**src/rtl/decay_scheduler.sv**
```systemverilog
`default_nettype none
// +--------------------------------------------------------------------------+
// | Module      : decay_scheduler                                            |
// | Description : Shares one decay-multiplier lookup across NVOICE voices,   |
// |               keeping per-voice ages and a global decay time base.       |
// | Revision    : 1.0 - initial release                                      |
// +--------------------------------------------------------------------------+
module decay_scheduler #(
    parameter int NVOICE   = 4,
    parameter int TICK_DIV = 1024
) (
    input  logic                clk,
    input  logic                rst,
    input  logic [NVOICE-1:0]   key_on,
    input  logic [NVOICE-1:0]   key_off,
    output logic [5:0]          lut_curr,
    output logic [5:0]          lut_start,
    input  logic [7:0]          lut_multiple,
    output logic [8*NVOICE-1:0] gain_out,
    output logic                gain_valid,
    output logic [NVOICE-1:0]   active,
    output logic                busy
);

    localparam int                 c_SEL_W     = $clog2(NVOICE);
    localparam int                 c_CNT_W     = $clog2(TICK_DIV);
    localparam logic [c_CNT_W-1:0] c_TICK_LAST = c_CNT_W'(TICK_DIV - 1);
    localparam logic [c_SEL_W-1:0] c_SEL_LAST  = c_SEL_W'(NVOICE - 1);

    localparam logic [1:0] c_IDLE = 2'd0;
    localparam logic [1:0] c_SCAN = 2'd1;
    localparam logic [1:0] c_DONE = 2'd2;

    logic [c_CNT_W-1:0]  r_tick_cnt;
    logic [5:0]          r_tb;
    logic [5:0]          r_age [NVOICE];
    logic [NVOICE-1:0]   r_active;
    logic                r_pending;
    logic [1:0]          r_state;
    logic [c_SEL_W-1:0]  r_sel;
    logic [8*NVOICE-1:0] r_gain;

    logic w_tick;
    logic w_trigger;
    logic w_launch;

    assign w_tick    = (r_tick_cnt == c_TICK_LAST);
    assign w_trigger = (|key_on) | (|key_off) | w_tick;
    // A pending request is consumed whenever the FSM is free to start a scan.
    assign w_launch  = r_pending & (r_state != c_SCAN);

    always_ff @(posedge clk or negedge rst) begin
        if (!rst) begin
            r_tick_cnt <= '0;
            r_tb       <= 6'd0;
            r_active   <= '0;
            for (int v = 0; v < NVOICE; v++) begin
                r_age[v] <= 6'd0;
            end
        end else begin
            r_tick_cnt <= w_tick ? '0 : r_tick_cnt + 1'b1;
            if (w_tick) begin
                r_tb <= r_tb - 6'd1;
            end
            // key_on overrides both key_off and the tick for the same voice.
            for (int v = 0; v < NVOICE; v++) begin
                if (key_on[v]) begin
                    r_age[v]    <= 6'd0;
                    r_active[v] <= 1'b1;
                end else begin
                    if (w_tick && r_active[v] && (r_age[v] != 6'd63)) begin
                        r_age[v] <= r_age[v] + 6'd1;
                    end
                    if (key_off[v] || (w_tick && r_active[v] && (r_age[v] == 6'd63))) begin
                        r_active[v] <= 1'b0;
                    end
                end
            end
        end
    end

    always_ff @(posedge clk or negedge rst) begin
        if (!rst) begin
            r_state   <= c_IDLE;
            r_sel     <= '0;
            r_pending <= 1'b0;
            r_gain    <= '0;
        end else begin
            r_pending <= w_trigger | (r_pending & ~w_launch);
            case (r_state)
                c_IDLE: begin
                    if (r_pending) begin
                        r_state <= c_SCAN;
                        r_sel   <= '0;
                    end
                end
                c_SCAN: begin
                    r_gain[{r_sel, 3'b000} +: 8] <= r_active[r_sel] ? lut_multiple : 8'h00;
                    if (r_sel == c_SEL_LAST) begin
                        r_state <= c_DONE;
                        r_sel   <= '0;
                    end else begin
                        r_sel <= r_sel + 1'b1;
                    end
                end
                c_DONE: begin
                    r_state <= r_pending ? c_SCAN : c_IDLE;
                end
                default: begin
                    r_state <= c_IDLE;
                end
            endcase
        end
    end

    // The lookup index (start - curr) equals the selected voice's age.
    assign lut_curr   = r_tb;
    assign lut_start  = r_tb + r_age[r_sel];
    assign gain_out   = r_gain;
    assign gain_valid = (r_state == c_DONE);
    assign busy       = (r_state == c_SCAN) || (r_state == c_DONE);
    assign active     = r_active;

endmodule
`default_nettype wire

```
**config.mk**
```make
export PLATFORM = ihp-sg13g2
export DESIGN_NAME = decay_scheduler
export DESIGN_NICKNAME = d
export VERILOG_FILES = /design/src/rtl/decay_scheduler.sv
export SDC_FILE = /design/constraint.sdc
export NUM_CORES = 1
export LEC_CHECK = 0
export ABC_AREA = 1
export BUFFER_PORTS_ARGS = -buffer_cell sg13g2_buf_1
export CAP_MARGIN = 20
export CORE_MARGIN = 24
export CORE_UTILIZATION = 50
export CTS_BUF_LIST = sg13g2_buf_16
export DETAILED_ROUTE_END_ITERATION = 16
export PLACE_DENSITY = 0.77
export SLEW_MARGIN = 15
export SYNTH_ARGS = -nofsm -noshare
export SYNTH_HDL_FRONTEND = slang
export SYNTH_SLANG_ARGS = --single-unit
```
**constraint.sdc**
```tcl
create_clock -name clk -period 1.65 [get_ports clk]
set_input_delay 0.4125 -clock clk [delete_from_list [all_inputs] [get_ports clk]]
set_output_delay 0.4125 -clock clk [all_outputs]
set_load 0.02 [all_outputs]
```
**ihp-sg13g2_excerpts/config.mk**
```make
# From ihp-sg13g2/config.mk (excerpt)
# A value set with ?= is a default, which the design's own settings replace.
export DONT_USE_CELLS += \
sg13g2_lgcp_1 \
sg13g2_sighold \
sg13g2_slgcp_1 \
sg13g2_dfrbp_2
export IO_PLACER_V ?= Metal2
export IO_PLACER_H ?= Metal3
export CORE_MARGIN ?= 17.5
export PLACE_DENSITY ?= 0.65
export MIN_ROUTING_LAYER    ?= Metal2
export MAX_ROUTING_LAYER    ?= Metal5
```
**ihp-sg13g2_excerpts/tech.lef**
```lef
# From ihp-sg13g2/lef/sg13g2_tech.lef (excerpt)
LAYER Metal1
  TYPE ROUTING ;
  DIRECTION HORIZONTAL ;
  PITCH 0.42 ;
  WIDTH 0.16 ;
END Metal1
LAYER Metal2
  TYPE ROUTING ;
  DIRECTION VERTICAL ;
  PITCH 0.48 ;
  WIDTH 0.20 ;
END Metal2
LAYER Metal3
  TYPE ROUTING ;
  DIRECTION HORIZONTAL ;
  PITCH 0.42 ;
  WIDTH 0.20 ;
END Metal3
LAYER Metal4
  TYPE ROUTING ;
  DIRECTION VERTICAL ;
  PITCH 0.48 ;
  WIDTH 0.20 ;
END Metal4
LAYER Metal5
  TYPE ROUTING ;
  DIRECTION HORIZONTAL ;
  PITCH 0.42 ;
  WIDTH 0.20 ;
END Metal5
# From ihp-sg13g2/lef/sg13g2_stdcell.lef (excerpt)
SITE CoreSite
  CLASS CORE ;
  SIZE 0.48 BY 3.78 ;
END CoreSite
```
**ihp-sg13g2_excerpts/setRC.tcl**
```tcl
# From ihp-sg13g2/setRC.tcl (excerpt)
# kohm/um and pF/um, for estimates until the routed wires are extracted.
set_layer_rc -layer Metal2 -resistance 2.53519E-03 -capacitance 1.69121E-04
set_layer_rc -layer Metal3 -resistance 1.54329E-03 -capacitance 1.82832E-04
set_layer_rc -layer Metal4 -resistance 6.31424E-04 -capacitance 1.66454E-04
set_layer_rc -layer Metal5 -resistance 6.84051E-04 -capacitance 8.57431E-05
set_wire_rc -signal -resistance 2.07259E-03 -capacitance 1.73072E-04
set_wire_rc -clock -resistance 2.48603E-03 -capacitance 1.44812E-04
```
**ihp-sg13g2_excerpts/cells.lib**
```liberty
/* An excerpt, not the whole library; the values are those that the flow read. It holds, for a
   selection of cell families, the type with the most instances after synthesis of the first run.
   Some cells of the worst setup path after layout of the first run are included. Some of that
   path's arcs have their delay table, with only the index points near the path's slews and loads.
   Of an arc's conditions, only those that set its delay on the path are kept. The other tables are
   samples, cut to their first index points. Other cells, attributes and tables are omitted. */
/* ihp-sg13g2/lib/sg13g2_stdcell_typ_1p20V_25C.lib */
library (sg13g2_stdcell_typ_1p20V_25C) {
  delay_model : table_lookup;
  capacitive_load_unit (1,pf);
  leakage_power_unit : "1pW";
  time_unit : "1ns";
  voltage_unit : "1V";
  nom_temperature : 25;
  nom_voltage : 1.2;
  operating_conditions (sg13g2_stdcell_typ_1p20V_25C) {
    process : 1;
    temperature : 25;
    voltage : 1.2;
  }
  lu_table_template (TIMING_DELAY_7x7ds1) {
    variable_1 : input_net_transition;
    variable_2 : total_output_net_capacitance;
  }
  power_lut_template (passive_POWER_7x1ds1) {
    variable_1 : input_transition_time;
  }
  cell (sg13g2_a22oi_1) {
    area : 10.8486;
    pin (Y) {
      direction : "output";
      function : "!((A1*A2)+(B1*B2))";
      timing () {
        related_pin : "A2";
        timing_sense : negative_unate;
        timing_type : combinational;
        when : "(A1 * B1)";
        cell_rise (TIMING_DELAY_7x7ds1) {
          index_1 ("0.0186, 0.0966, 0.174");
          index_2 ("0.001, 0.0234");
          values ( \
            "0.0613914, 0.19217", \
            "0.0914372, 0.225951", \
            "0.110246, 0.254308" \
          );
        }
      }
    }
    pin (A1) {
      direction : "input";
      capacitance : 0.00310361;
    }
    pin (A2) {
      direction : "input";
      capacitance : 0.00309569;
    }
    pin (B1) {
      direction : "input";
      capacitance : 0.00303787;
    }
    pin (B2) {
      direction : "input";
      capacitance : 0.00301539;
    }
  }
  cell (sg13g2_buf_8) {
    area : 23.5872;
    pin (X) {
      direction : "output";
      function : "A";
      timing () {
        related_pin : "A";
        timing_sense : positive_unate;
        timing_type : combinational;
        cell_fall (TIMING_DELAY_7x7ds1) {
          index_1 ("0.0186, 0.0966");
          index_2 ("0.001, 0.1872");
          values ( \
            "0.0630408, 0.128584", \
            "0.100198, 0.166951" \
          );
        }
      }
    }
    pin (A) {
      direction : "input";
      capacitance : 0.00856578;
    }
  }
  cell (sg13g2_dfrbpq_1) {
    area : 48.9888;
    cell_leakage_power : 510.516;
    pin (Q) {
      direction : "output";
      function : "IQ";
    }
    pin (CLK) {
      direction : "input";
      capacitance : 0.00276968;
      internal_power () {
        rise_power (passive_POWER_7x1ds1) {
          index_1 ("0.0186, 0.0966");
          values ( \
            "0.0110468, 0.0106605" \
          );
        }
      }
    }
    pin (D) {
      direction : "input";
      capacitance : 0.00141962;
    }
    pin (RESET_B) {
      direction : "input";
      capacitance : 0.00508666;
    }
    ff (IQ,IQN) {
      clear : "RESET_B'";
      clocked_on : "CLK";
      next_state : "D";
    }
  }
  cell (sg13g2_inv_1) {
    area : 5.4432;
    cell_leakage_power : 63.0032;
    pin (Y) {
      direction : "output";
      function : "!(A)";
    }
    pin (A) {
      direction : "input";
      capacitance : 0.00286745;
    }
  }
  cell (sg13g2_nand2_1) {
    area : 7.2576;
    cell_leakage_power : 81.2456;
    pin (Y) {
      direction : "output";
      function : "!(A*B)";
    }
    pin (A) {
      direction : "input";
      capacitance : 0.00288593;
    }
    pin (B) {
      direction : "input";
      capacitance : 0.00297812;
    }
  }
  cell (sg13g2_nand2b_1) {
    area : 9.072;
    pin (Y) {
      direction : "output";
      function : "!(!A_N*B)";
      timing () {
        related_pin : "A_N";
        timing_sense : positive_unate;
        timing_type : combinational;
        cell_fall (TIMING_DELAY_7x7ds1) {
          index_1 ("0.0966, 0.174");
          index_2 ("0.001, 0.0234");
          values ( \
            "0.0948581, 0.191487", \
            "0.11484, 0.211766" \
          );
        }
      }
    }
    pin (A_N) {
      direction : "input";
      capacitance : 0.00224218;
    }
    pin (B) {
      direction : "input";
      capacitance : 0.00302537;
    }
  }
  cell (sg13g2_nor2_1) {
    area : 7.2576;
    cell_leakage_power : 82.9235;
    pin (Y) {
      direction : "output";
      function : "!(A+B)";
    }
    pin (A) {
      direction : "input";
      capacitance : 0.00304068;
    }
    pin (B) {
      direction : "input";
      capacitance : 0.00291906;
    }
  }
  cell (sg13g2_nor2_2) {
    area : 10.8864;
    pin (Y) {
      direction : "output";
      function : "!(A+B)";
      timing () {
        related_pin : "A";
        timing_sense : negative_unate;
        timing_type : combinational;
        cell_fall (TIMING_DELAY_7x7ds1) {
          index_1 ("0.0186, 0.0966");
          index_2 ("0.001, 0.0234, 0.039");
          values ( \
            "0.0236448, 0.0508169, 0.0683908", \
            "0.0488899, 0.091966, 0.11369" \
          );
        }
      }
    }
    pin (A) {
      direction : "input";
      capacitance : 0.00580332;
    }
    pin (B) {
      direction : "input";
      capacitance : 0.00560432;
    }
  }
}
```
# == After elaboration in Yosys (flattened, before gate mapping) ==
# Index checks and enable logic that the tools add are counted.
# totals
output_inout_bits,50
wordCells,111
inputBits,18
register_bits,81
# op_classes
n_lt_le_gt_ge,2
n_shift,2
bitwise,7
muxes,31
n_reduce_logical,31
addsub,9
eq_ne,15
# ops
operator,n
2-to-1 mux 6 bit,10
bitwise mux 32 bit,1
variable shift 8 x 7 -> 32 bit (first input constant),1
variable part select 8 x 7 -> 32 bit,1
adder 6 x 1 -> 6 bit (second input constant),4
== test 6 bit (second input constant),4
inequality test 6 bit (second input constant),4
nonzero test 2 bit,9
binary-select mux 6 bit (select 2 bit),1
logical AND 1 bit,12
adder 10 x 1 -> 10 bit (second input constant),1
== test 10 bit (second input constant),1
2-to-1 mux 1 bit,10
2-to-1 mux 10 bit,1
2-to-1 mux 2 bit,4
2-to-1 mux 8 bit,1
OR reduction 4 bit,2
negator 5 -> 7 bit,1
adder 6 bit,1
one-hot mux 2 bit (3 select lines),1
subtractor 6 x 1 -> 6 bit (second input constant),1
logical OR 1 bit,5
== test 2 bit (second input constant),2
inequality test 2 bit (second input constant),2
other kinds (13),17

# == Logic depth before layout (Yosys ltp) ==
# Gate-level depths: netlist of the first run.
# logic_depth
word_depth,6
mapped_depth,15
depth_no_buf,14

# == Worst setup path before layout of the first run ==
# No wires, ideal clock.
# synth_timing
path_kind,register to output
startpoint,reg r_sel[0]
endpoint,out lut_start[5]
slack_ns,-0.063
arrival_ns,1.301
t_required_ns,1.237
path_stages_with_launch,15
path_buffers,1
cell_sequence,dfrbpq_1 > buf_1 > inv_1 > nor2_1 > nand2_1 > nand2_1 > nor2_1 > nor2_1 > a21oi_1 > nand2_1 > nand3_1 > nand2_1 > nand2_1 > nand3_1 > nand2_1
# synth_via
elab_chain_len,5
# synth_lines
item,line,source
start: declaration,40,logic [c_SEL_W-1:0] r_sel;
start signal: assignment,103,r_sel <= r_sel + 1'b1;
inverter 2 -> 3 bit (implied by the code),118,assign lut_start = r_tb + r_age[r_sel];
binary-select mux 6 bit (select 2 bit),118,
2-to-1 mux 6 bit (implied by the code) (2 in series),118,
adder 6 bit,118,
end: declaration,17,"output logic [5:0] lut_start,"
# No other way between the ends. The select of a mux whose other input is x is not followed.

# == Worst setup path after layout of the first run ==
# layout_timing
startpoint,reg r_sel[1]
endpoint,out lut_start[5]
# The elaborated chain is that of the path after synthesis.

# == Cells and area after synthesis of the first run, for the excerpt's cell types ==
# synth_cell_usage
cell_type,n,area_um2
dfrbpq_1,81,3968.1
nand2_1,75,544.3
nor2_1,47,341.1
inv_1,44,239.5
a22oi_1,7,75.9
nand2b_1,5,45.4
other types (18),161,1609.4
total,420,6823.7

# == Worst setup path after layout of the first run, arc by arc ==
# Extracted parasitics: loads include the wires, and delays are computed at the effective capacitance, not at the whole load.
# layout_path_start
path_kind,register to output
launch_clk_at_ns,0.2088
# layout_path_arcs
cell_type,pins,edges,input_wire_delay_ns,in_slew_ns,output_load_pF,arc_delay_ns,t_out_ns
dfrbpq_2,CLK to Q,rise to rise,0.0000,0.0240,0.0404,0.2315,0.4402
nor2_2,A to Y,rise to fall,0.0004,0.0920,0.0148,0.0732,0.5139
buf_2,A to X,fall to fall,0.0001,0.0466,0.0116,0.0883,0.6023
a22oi_1,A2 to Y,fall to rise,0.0002,0.0308,0.0102,0.1203,0.7228
nand3_1,B to Y,rise to fall,0.0002,0.1226,0.0144,0.1736,0.8965
nand2b_1,A_N to Y,fall to fall,0.0002,0.1448,0.0110,0.1502,1.0469
nand3_1,B to Y,fall to rise,0.0002,0.0792,0.0108,0.0839,1.1310
nand2_2,A to Y,rise to fall,0.0001,0.0676,0.0121,0.0684,1.1996
nand2_2,A to Y,fall to rise,0.0001,0.0540,0.0104,0.0446,1.2443
nand2_2,A to Y,rise to fall,0.0000,0.0436,0.0061,0.0464,1.2908
nand2_2,A to Y,fall to rise,0.0000,0.0344,0.0068,0.0332,1.3240
nand2_2,B to Y,rise to fall,0.0001,0.0312,0.0095,0.0562,1.3803
buf_8,A to X,fall to fall,0.0001,0.0444,0.0230,0.0830,1.4634
# layout_capture
arrival_ns,1.4639
t_required_ns,1.2375
slack_ns,-0.2264

==> results.sh, run 1 <==
export IMPL_placed_cell_area_um2=7680
export IMPL_violations="fanout limit, setup timing"
export IMPL_synthCells=420
export IMPL_core_area_um2=13200
export IMPL_synth_area_top_cells="dfrbpq_1, nand2_1, nor2_1, o21ai_1, a21oi_1"
export IMPL_finalCritPeriodShare_pct=114
export IMPL_die_x_um=165
export IMPL_holdBufCountCts=0
export IMPL_rr_startpoint="r_tick_cnt[2]$_DFF_PN0_"
export IMPL_viasPerCell=5.85
export IMPL_report_final_slew_viol_count=0
export IMPL_yosysTopAreaCellShare_pct=58.2
export IMPL_syn_area_um2=6820
export IMPL_drive_gt1_share_pct=12.1
export IMPL_rrSetupSlack_ns=0.10
export IMPL_overflow=0
export IMPL_wire_per_inst_um=25.1
export IMPL_drv_fanout=1
export IMPL_critPathMostFrequentCell="nand2_2"
export IMPL_ios=68
export IMPL_start_util_pct=51.6
export IMPL_max_freq_mhz=533
export IMPL_dpl_hpwl_um=10900
export IMPL_grt_pass1_wl_um=22800
export IMPL_synth_comb_area_leader="simple AND/OR/NAND/NOR gates"
export IMPL_critPathTopFamily="simple AND/OR/NAND/NOR gates"
export IMPL_drc=0
export IMPL_metal2_length_um=8230
export IMPL_grt_start_max_net_pins=17
export IMPL_finalInstanceArea_um2=9000
export IMPL_dieArea_um2=27200
export IMPL_wl_metal4_um=745
export IMPL_vdd_ir_drop_max_mv=8.21
export IMPL_synth_distinct_cells=24
export IMPL_p_leak_nw=330
export IMPL_power_density_nw_per_um2=564
export IMPL_clockRootBuffer="buf_16"
export IMPL_yosys_area_share_simple_pct=23.1
export IMPL_worstSetupStartpointType="flop"
export IMPL_final_cells=601
export IMPL_slew_headroom_pct=83.2
export IMPL_worstPathMaxFanout=6
export IMPL_mostFrequentLayoutCells="buf_1, dfrbpq_1, nand2_1, inv_1, nor2_1"
export IMPL_vias=3516
export IMPL_slowest_stage="dfrbpq_2"
export IMPL_fp_dieH_um=165
export IMPL_min_period_ns=1.88
export IMPL_fin_nets=606
export IMPL_cp_endpoint="lut_start[5]"
export IMPL_clk_pin_slew_worst_paths_ns=0.02
export IMPL_synth_xor_area_share_pct=4.04
export IMPL_cts_tree="done"
export IMPL_end_kind="primary output"
export IMPL_cts_htree_levels=4
export IMPL_arrival_ns=1.46
export IMPL_placedCellCount=531
export IMPL_clockBufferDepth=2
export IMPL_ant_nets=0
export IMPL_path_depth=12
export IMPL_grt_pass1_vias=3456
export IMPL_critPathMaxStageDelay_ns=0.23
export IMPL_ys_warn_count=1
export IMPL_worstPathRequired_ns=1.24
export IMPL_status="finished with violations"
export IMPL_crit_chain="nor2_2 -> buf_2 -> a22oi_1 -> nand3_1 -> nand2b_1 -> nand3_1 -> nand2_2 -> nand2_2 -> nand2_2 -> nand2_2 -> nand2_2 -> buf_8"
export IMPL_clk_latency_ns=0.21
export IMPL_taps=0
export IMPL_hp_class="flop to flop"
export IMPL_critPathBufInv=2
export IMPL_setup_viol=4
export IMPL_syn_area_per_cell_um2=16.2
export IMPL_drtIter0Drc=222
export IMPL_place_congestion=0.559
export IMPL_syn2layout_area_growth_pct=31.9
export IMPL_max_cap_viol_count=0
export IMPL_synth_top_cell_by_area="dfrbpq_1"
export IMPL_power_w=0.00508
export IMPL_top_layer="Metal4"
export IMPL_ys_seq_area_share_pct=58.2
export IMPL_port_buffers=67
export IMPL_dr_pass1_iters=4
export IMPL_crit_type="flop to primary output"
export IMPL_wl_metal3_um=6100
export IMPL_synth_fp_nets=438
export IMPL_cts_sinks=81
export IMPL_hold_viol=0
export IMPL_wl_um=15100
export IMPL_skew_ns=0.00465
export IMPL_finish_utilization_pct=68.0
export IMPL_r2r_cells=13
export IMPL_synth_compound_area_share_pct=10.1
export IMPL_holdWs_ns=0.277
export IMPL_startpoint="r_sel[1]$_DFFE_PN0P_"
export IMPL_rsz0062_at_grt="yes"
export IMPL_num_rows=30
export IMPL_worstMarginPinSlew_ns=0.422
export IMPL_antenna_cells=0
export IMPL_synth_seq_cells=81
export IMPL_cts_buffers_inserted=17
export IMPL_mostFrequentLayoutCell="buf_1"
export IMPL_timing_final_ws_setup_ns=-0.226
export IMPL_reg2reg_to="lut_curr[4]$_DFFE_PN0P_"
export IMPL_synthMuxAreaShare_pct=0
export IMPL_grt_usage_pct=7.46
export IMPL_antenna_found_initial=0
==> how the worst min path moves through the flow <==
stage                             from                 endpoint  slack [ns]  depth (start not counted)
2_1_floorplan  r_tick_cnt[0]$_DFF_PN0_  r_tick_cnt[0]$_DFF_PN0_        0.26                          1
5_1_grt        r_tick_cnt[3]$_DFF_PN0_  r_tick_cnt[3]$_DFF_PN0_        0.30                          1
3_5_place_dp   r_tick_cnt[3]$_DFF_PN0_  r_tick_cnt[3]$_DFF_PN0_        0.27                          1
6_report       r_tick_cnt[3]$_DFF_PN0_  r_tick_cnt[3]$_DFF_PN0_        0.28                          1
4_1_cts        r_tick_cnt[3]$_DFF_PN0_  r_tick_cnt[3]$_DFF_PN0_        0.28                          1
3_3_place_gp   r_tick_cnt[5]$_DFF_PN0_  r_tick_cnt[5]$_DFF_PN0_        0.27                          2
==> final cells by class <==
cell class	instances	area, um^2
Fill cell	616	4230
Sequential cell	81	3980
Multi-Input combinational cell	285	2650
Timing Repair Buffer	156	1250
Clock buffer	17	771
Inverter	47	270
Clock inverter	15	81.6
==> flip-flops by register name, summed over array words and instances, names as in the netlist <==
name        cells
r_sel           2
r_tick_cnt     10
active          4
r_state         2
r_age          24
gain_out       32
lut_curr        6
r_pending       1
==> stage by stage <==
stage | TNS, ns | worst slack [ns]
global route | -1.44 | -0.361
detailed placement | -0.0466 | -0.0466
finish | -0.786 | -0.226
floorplan | 0 | 0.0103
CTS | -0.400 | -0.124
global placement | 0 | 0.0342
==> what timing repair did <==
action | CTS | global route
pin swaps | 12 | 15
setup buffers | 20 | 20
resized for setup | 27 | 18
endpoints found under the setup margin | 4 | 26
==> cells in the mapped netlist <==
master     n
a21o_1     4
a21oi_1   28
a22oi_1    7
and2_1     1
buf_1      6
buf_2      1
dfrbpq_1  81
inv_1     44
inv_2      3
nand2_1   75
nand2_2    2
nand2b_1   5
nand3_1   24
nand3b_1   4
nand4_1    5
nor2_1    47
nor2b_1   10
nor2b_2    2
nor3_1    14
nor3_2     1
nor4_1     3
o21ai_1   34
xnor2_1   14
xor2_1     5
==> power by group <==
group / total (W) / internal (W) / switching (W)
Combinational: 0.000182 / 0.0000549 / 0.000127
Clock: 0.00218 / 0.00151 / 0.000663
Sequential: 0.00272 / 0.00270 / 0.0000239
Total: 0.00508 / 0.00426 / 0.000814
==> cells by family (layout without fill, tap and decap cells) <==
| kind of cell | Yosys count | after routing |
|---|---|---|
| AOI/OAI and AO/OA | 73 | 73 |
| DFF | 81 | 81 |
| and+or+nand+nor | 193 | 193 |
| xor gates and xnor gates | 19 | 19 |
| buffers and inverters | 54 | 235 |
==> per-layer routing <==
layer | global-route usage, % | vias to the layer above
Metal1 | - | 1797
Metal5 | 0 | -
Metal3 | 11.1 | 120
Metal4 | 0 | 0
Metal2 | 19.7 | 1599
No activity file was read; power rests on OpenSTA's default activity.
==> inputs of run 2 (changes only) <==
--- a/config.mk
+++ b/config.mk
@@ -12,7 +12,7 @@
 export CORE_UTILIZATION = 50
 export CTS_BUF_LIST = sg13g2_buf_16
 export DETAILED_ROUTE_END_ITERATION = 16
-export PLACE_DENSITY = 0.77
+export PLACE_DENSITY = 0.83
 export SLEW_MARGIN = 15
 export SYNTH_ARGS = -nofsm -noshare
 export SYNTH_HDL_FRONTEND = slang
==> results.sh, run 2 (synthesis results as in run 1) <==
export IMPL_worstMarginPinSlew_ns=0.290
export IMPL_comb_power_share_pct=3.7
export IMPL_max_freq_mhz=544
export IMPL_taps=0
export IMPL_grt_pass1_wl_um=23400
export IMPL_core_area_um2=13200
export IMPL_cts_tree="done"
export IMPL_dr_pass1_iters=5
export IMPL_min_from="r_tick_cnt[8]$_DFF_PN0_"
export IMPL_holdWs_ns=0.276
export IMPL_mostFrequentLayoutCell="buf_1"
export IMPL_worstPathMaxFanout=5
export IMPL_drtIter0Drc=237
export IMPL_tns_ns=-0.527
export IMPL_status="finished with violations"
export IMPL_metal2_length_um=8130
export IMPL_power_density_nw_per_um2=573
export IMPL_grt_usage_pct=7.70
export IMPL_finalCritPeriodShare_pct=111
export IMPL_worstPathRequired_ns=1.24
export IMPL_start_util_pct=51.6
export IMPL_p_int_w=0.00427
export IMPL_arrival_ns=1.43
export IMPL_worstSetupStartpointType="flop"
export IMPL_num_rows=30
export IMPL_clk_pin_slew_worst_paths_ns=0.03
export IMPL_skew_ns=0.00617
export IMPL_top_layer="Metal5"
export IMPL_wl_metal3_um=6170
export IMPL_timing_final_ws_setup_ns=-0.188
export IMPL_antenna_cells=0
export IMPL_antenna_found_initial=0
export IMPL_report_final_slew_viol_count=0
export IMPL_holdBufCountCts=0
export IMPL_finalInstanceArea_um2=8860
export IMPL_swShare_pct=15.9
export IMPL_crit_type="flop to primary output"
export IMPL_vias=3474
export IMPL_grt_start_max_net_pins=17
export IMPL_rr_startpoint="r_tick_cnt[0]$_DFF_PN0_"
export IMPL_rsz0062_at_grt="yes"
export IMPL_cts_htree_levels=4
export IMPL_wire_per_inst_um=25.8
export IMPL_drc=0
export IMPL_min_period_ns=1.84
export IMPL_startpoint="r_sel[0]$_DFFE_PN0P_"
export IMPL_hold_viol=0
export IMPL_p_leak_nw=340
export IMPL_port_buffers=67
export IMPL_wl_um=15100
export IMPL_dpl_hpwl_um=11300
export IMPL_clkPwrFrac_pct=42.6
export IMPL_p_sw_w=0.000808
export IMPL_max_cap_viol_count=0
export IMPL_dieArea_um2=27200
export IMPL_viasPerCell=5.93
export IMPL_drive_gt1_share_pct=12.5
export IMPL_slew_headroom_pct=88.4
export IMPL_end_kind="primary output"
export IMPL_die_x_um=165
export IMPL_fp_dieH_um=165
export IMPL_placed_cell_area_um2=7660
export IMPL_syn2layout_area_growth_pct=29.9
export IMPL_vdd_ir_drop_max_mv=4.53
export IMPL_clockBufferDepth=2
export IMPL_ios=68
export IMPL_clockRootBuffer="buf_16"
export IMPL_ant_nets=0
export IMPL_largest_register_ffs=32
export IMPL_violations="fanout limit, setup timing"
export IMPL_place_congestion=0.555
export IMPL_cts_buffers_inserted=17
export IMPL_grt_pass1_vias=3385
export IMPL_fin_nets=591
export IMPL_overflow=0
export IMPL_setup_viol=4
export IMPL_clk_latency_ns=0.21
export IMPL_mostFrequentLayoutCells="buf_1, dfrbpq_1, nand2_1, inv_1, nor2_1"
export IMPL_drv_fanout=1
export IMPL_seq_power_share_pct=53.6
export IMPL_cts_sinks=81
export IMPL_wl_metal4_um=838
export IMPL_hp_class="flop to flop"
[run 2: repair_timing]
action / 4_1_cts / 5_1_grt
pin swaps: 7 / 14
gates cloned: 0 / 0
setup endpoints to repair: 4 / 28
setup buffers: 10 / 21
gates resized for setup: 24 / 16
[run 2: cell type report]
cell class	count	area, um^2
Timing Repair Buffer	141	1140
Fill cell	612	4370
Multi-Input combinational cell	285	2620
Inverter	47	267
Clock inverter	15	81.6
Clock buffer	17	771
Sequential cell	81	3980
[run 2: power groups by stage]
| stage | clock [W] | combinational (W) | sequential [W] |
|---|---|---|---|
| 6_report | 0.00216 | 0.000189 | 0.00272 |
| 5_1_grt | 0.00225 | 0.000209 | 0.00273 |
| 4_1_cts | 0.00218 | 0.000190 | 0.00272 |
| 3_5_place_dp | 0 | 0.000187 | 0.00274 |
| 3_3_place_gp | 0 | 0.000181 | 0.00273 |
| 2_1_floorplan | 0 | 0.0000457 | 0.00277 |
[run 2: worst paths after layout]
check | end | slack, ns | cells past startpoint
hold / removal | r_tick_cnt[8]$_DFF_PN0_ | 0.28 | 1
max in group asynchronous | r_age[14]$_DFFE_PN0P_ | 0.77 | 3
setup / recovery | lut_start[5] | -0.19 | 13
hold reg to reg | r_tick_cnt[8]$_DFF_PN0_ | 0.28 | 1
min in group asynchronous | gain_out[22]$_DFFE_PN0P_ | 0.48 | 1
setup reg to reg | r_age[2]$_DFFE_PN0P_ | 0.09 | 13
[run 2: worst max-delay path, cell delays in order, from the launching register on]
cell	delay, ns
dfrbpq_2	0.21
buf_1	0.08
nand2_2	0.05
inv_2	0.04
a22oi_1	0.10
and2_1	0.15
xnor2_1	0.11
nand3_1	0.11
nand2_1	0.06
nand2_1	0.07
nand2_1	0.05
nand2_1	0.06
nand2_2	0.04
buf_8	0.08
[run 2: routing by layer]
| metal | global-route usage (%) | vias to the layer above |
|---|---|---|
| Metal2 | 20.8 | 1574 |
| Metal4 | 0.101 | 4 |
| Metal1 | - | 1762 |
| Metal3 | 11.1 | 134 |
| Metal5 | 0 | - |
[run 2: metrics by stage]
stage	setup WS [ns]	instances	total power (W)	util [%]
after floorplan	0.0103	420	0.00281	-
after global placement	0.0348	527	0.00291	57.9
after detailed placement	-0.0342	527	0.00292	57.9
after CTS	-0.111	568	0.00509	65.5
after global routing	-0.281	586	0.00519	67.0
final	-0.188	586	0.00507	67.0
==> inputs of run 3 (changes only) <==
--- a/config.mk
+++ b/config.mk
@@ -13,6 +13,7 @@
 export CTS_BUF_LIST = sg13g2_buf_16
 export DETAILED_ROUTE_END_ITERATION = 16
 export PLACE_DENSITY = 0.83
+export RECOVER_POWER = 50
 export SLEW_MARGIN = 15
 export SYNTH_ARGS = -nofsm -noshare
 export SYNTH_HDL_FRONTEND = slang
==> results.sh, run 3 (synthesis results as in run 1) <==
export IMPL_syn2layout_area_growth_pct=29.3
export IMPL_worstPathRequired_ns=1.24
export IMPL_min_period_ns=1.84
export IMPL_hp_class="flop to flop"
export IMPL_grt_start_max_net_pins=17
export IMPL_num_rows=30
export IMPL_skew_ns=0.00518
export IMPL_p_leak_nw=341
export IMPL_end_kind="primary output"
export IMPL_drc=0
export IMPL_clk_latency_ns=0.21
export IMPL_vdd_ir_drop_max_mv=4.22
export IMPL_drtIter0Drc=246
export IMPL_wire_per_inst_um=25.9
export IMPL_worstMarginPinSlew_ns=0.296
export IMPL_fp_dieH_um=165
export IMPL_grt_pass1_vias=3385
export IMPL_ios=68
export IMPL_placed_cell_area_um2=7660
export IMPL_tns_ns=-0.529
export IMPL_violations="fanout limit, setup timing"
export IMPL_finalCritPeriodShare_pct=111
export IMPL_mostFrequentLayoutCell="buf_1"
export IMPL_min_from="r_tick_cnt[8]$_DFF_PN0_"
export IMPL_taps=0
export IMPL_final_cells=586
export IMPL_fin_nets=591
export IMPL_holdWs_ns=0.276
export IMPL_worstSetupStartpointType="flop"
export IMPL_placedCellCount=527
export IMPL_worstPathMaxFanout=5
export IMPL_viasPerCell=5.94
export IMPL_drive_gt1_share_pct=11.3
export IMPL_ant_nets=0
export IMPL_drv_fanout=1
export IMPL_die_x_um=165
export IMPL_rsz0062_at_grt="yes"
export IMPL_vias=3482
export IMPL_cts_buffers_inserted=17
export IMPL_cts_tree="done"
export IMPL_clockRootBuffer="buf_16"
export IMPL_clockBufferDepth=2
export IMPL_finalInstanceArea_um2=8820
export IMPL_cts_sinks=81
export IMPL_report_final_slew_viol_count=0
export IMPL_max_cap_viol_count=0
export IMPL_hold_viol=0
export IMPL_dpl_hpwl_um=11300
export IMPL_clk_pin_slew_worst_paths_ns=0.02
export IMPL_place_congestion=0.555
export IMPL_wl_um=15200
export IMPL_startpoint="r_sel[0]$_DFFE_PN0P_"
export IMPL_cts_htree_levels=4
export IMPL_crit_type="flop to primary output"
export IMPL_finish_utilization_pct=66.7
export IMPL_power_density_nw_per_um2=574
export IMPL_setup_viol=4
export IMPL_overflow=0
export IMPL_max_freq_mhz=544
export IMPL_start_util_pct=51.6
export IMPL_antenna_cells=0
export IMPL_arrival_ns=1.42
export IMPL_dieArea_um2=27200
export IMPL_slew_headroom_pct=88.2
export IMPL_grt_pass1_wl_um=23400
export IMPL_grt_usage_pct=7.70
export IMPL_status="finished with violations"
export IMPL_timing_final_ws_setup_ns=-0.187
export IMPL_port_buffers=67
export IMPL_largest_register_ffs=32
export IMPL_antenna_found_initial=0
export IMPL_mostFrequentLayoutCells="buf_1, dfrbpq_1, nand2_1, inv_1, nor2_1"
export IMPL_rr_startpoint="r_tick_cnt[0]$_DFF_PN0_"
export IMPL_dr_pass1_iters=5
export IMPL_core_area_um2=13200
==> run 3: final timing paths <==
path | end | slack (ns) | depth (start not counted)
min in group asynchronous | gain_out[22]$_DFFE_PN0P_ | 0.45 | 1
min reg2reg | r_tick_cnt[8]$_DFF_PN0_ | 0.28 | 1
min | r_tick_cnt[8]$_DFF_PN0_ | 0.28 | 1
max reg2reg | r_age[1]$_DFFE_PN0P_ | 0.04 | 12
max in group asynchronous | r_tick_cnt[1]$_DFF_PN0_ | 0.58 | 4
max | lut_start[5] | -0.19 | 13
==> run 3: worst max-delay path, stage by stage, from the launching register on <==
cell      delay [ns]
dfrbpq_2        0.21
buf_1           0.08
nand2_2         0.05
inv_2           0.04
a22oi_1         0.10
and2_1          0.15
xnor2_1         0.11
nand3_1         0.11
nand2_1         0.06
nand2_1         0.07
nand2_1         0.05
nand2_1         0.06
nand2_2         0.04
buf_8           0.08
==> run 3: timing repair <==
action,CTS,global route
hold buffers,0,0
gates resized for setup,24,16
endpoints found under the setup margin,4,28
pin swaps,7,14
setup buffers,10,21
cloned,0,0
==> run 3: where the power goes <==
part / switching (W) / internal [W] / total, W
combinational: 0.000132 / 0.0000530 / 0.000185
sequential: 0.0000258 / 0.00270 / 0.00272
clock: 0.000648 / 0.00151 / 0.00216
==> run 3: through the flow <==
stage          setup WS (ns)  power (W)
2_1_floorplan         0.0103    0.00281
3_3_place_gp          0.0348    0.00291
3_5_place_dp         -0.0342    0.00292
4_1_cts               -0.111    0.00509
5_1_grt               -0.281    0.00518
6_report              -0.187    0.00507
==> run 3: per-layer routing <==
layer / GRT usage (%) / wire length [um] / vias up
Metal1: - / - / 1769
Metal2: 20.8 / 8280 / 1582
Metal3: 11.1 / 6160 / 127
Metal4: 0.101 / 699 / 4
Metal5: 0 / 12 / -
==> run 3: final cells by class <==
| type | instances | area [um^2] |
|---|---|---|
| fill | 616 | 4400 |
| inverter | 47 | 267 |
| clock buffer | 17 | 771 |
| timing repair buffer | 141 | 1110 |
| sequential | 81 | 3980 |
| clock inverter | 15 | 81.6 |
| multi-input combinational | 285 | 2620 |
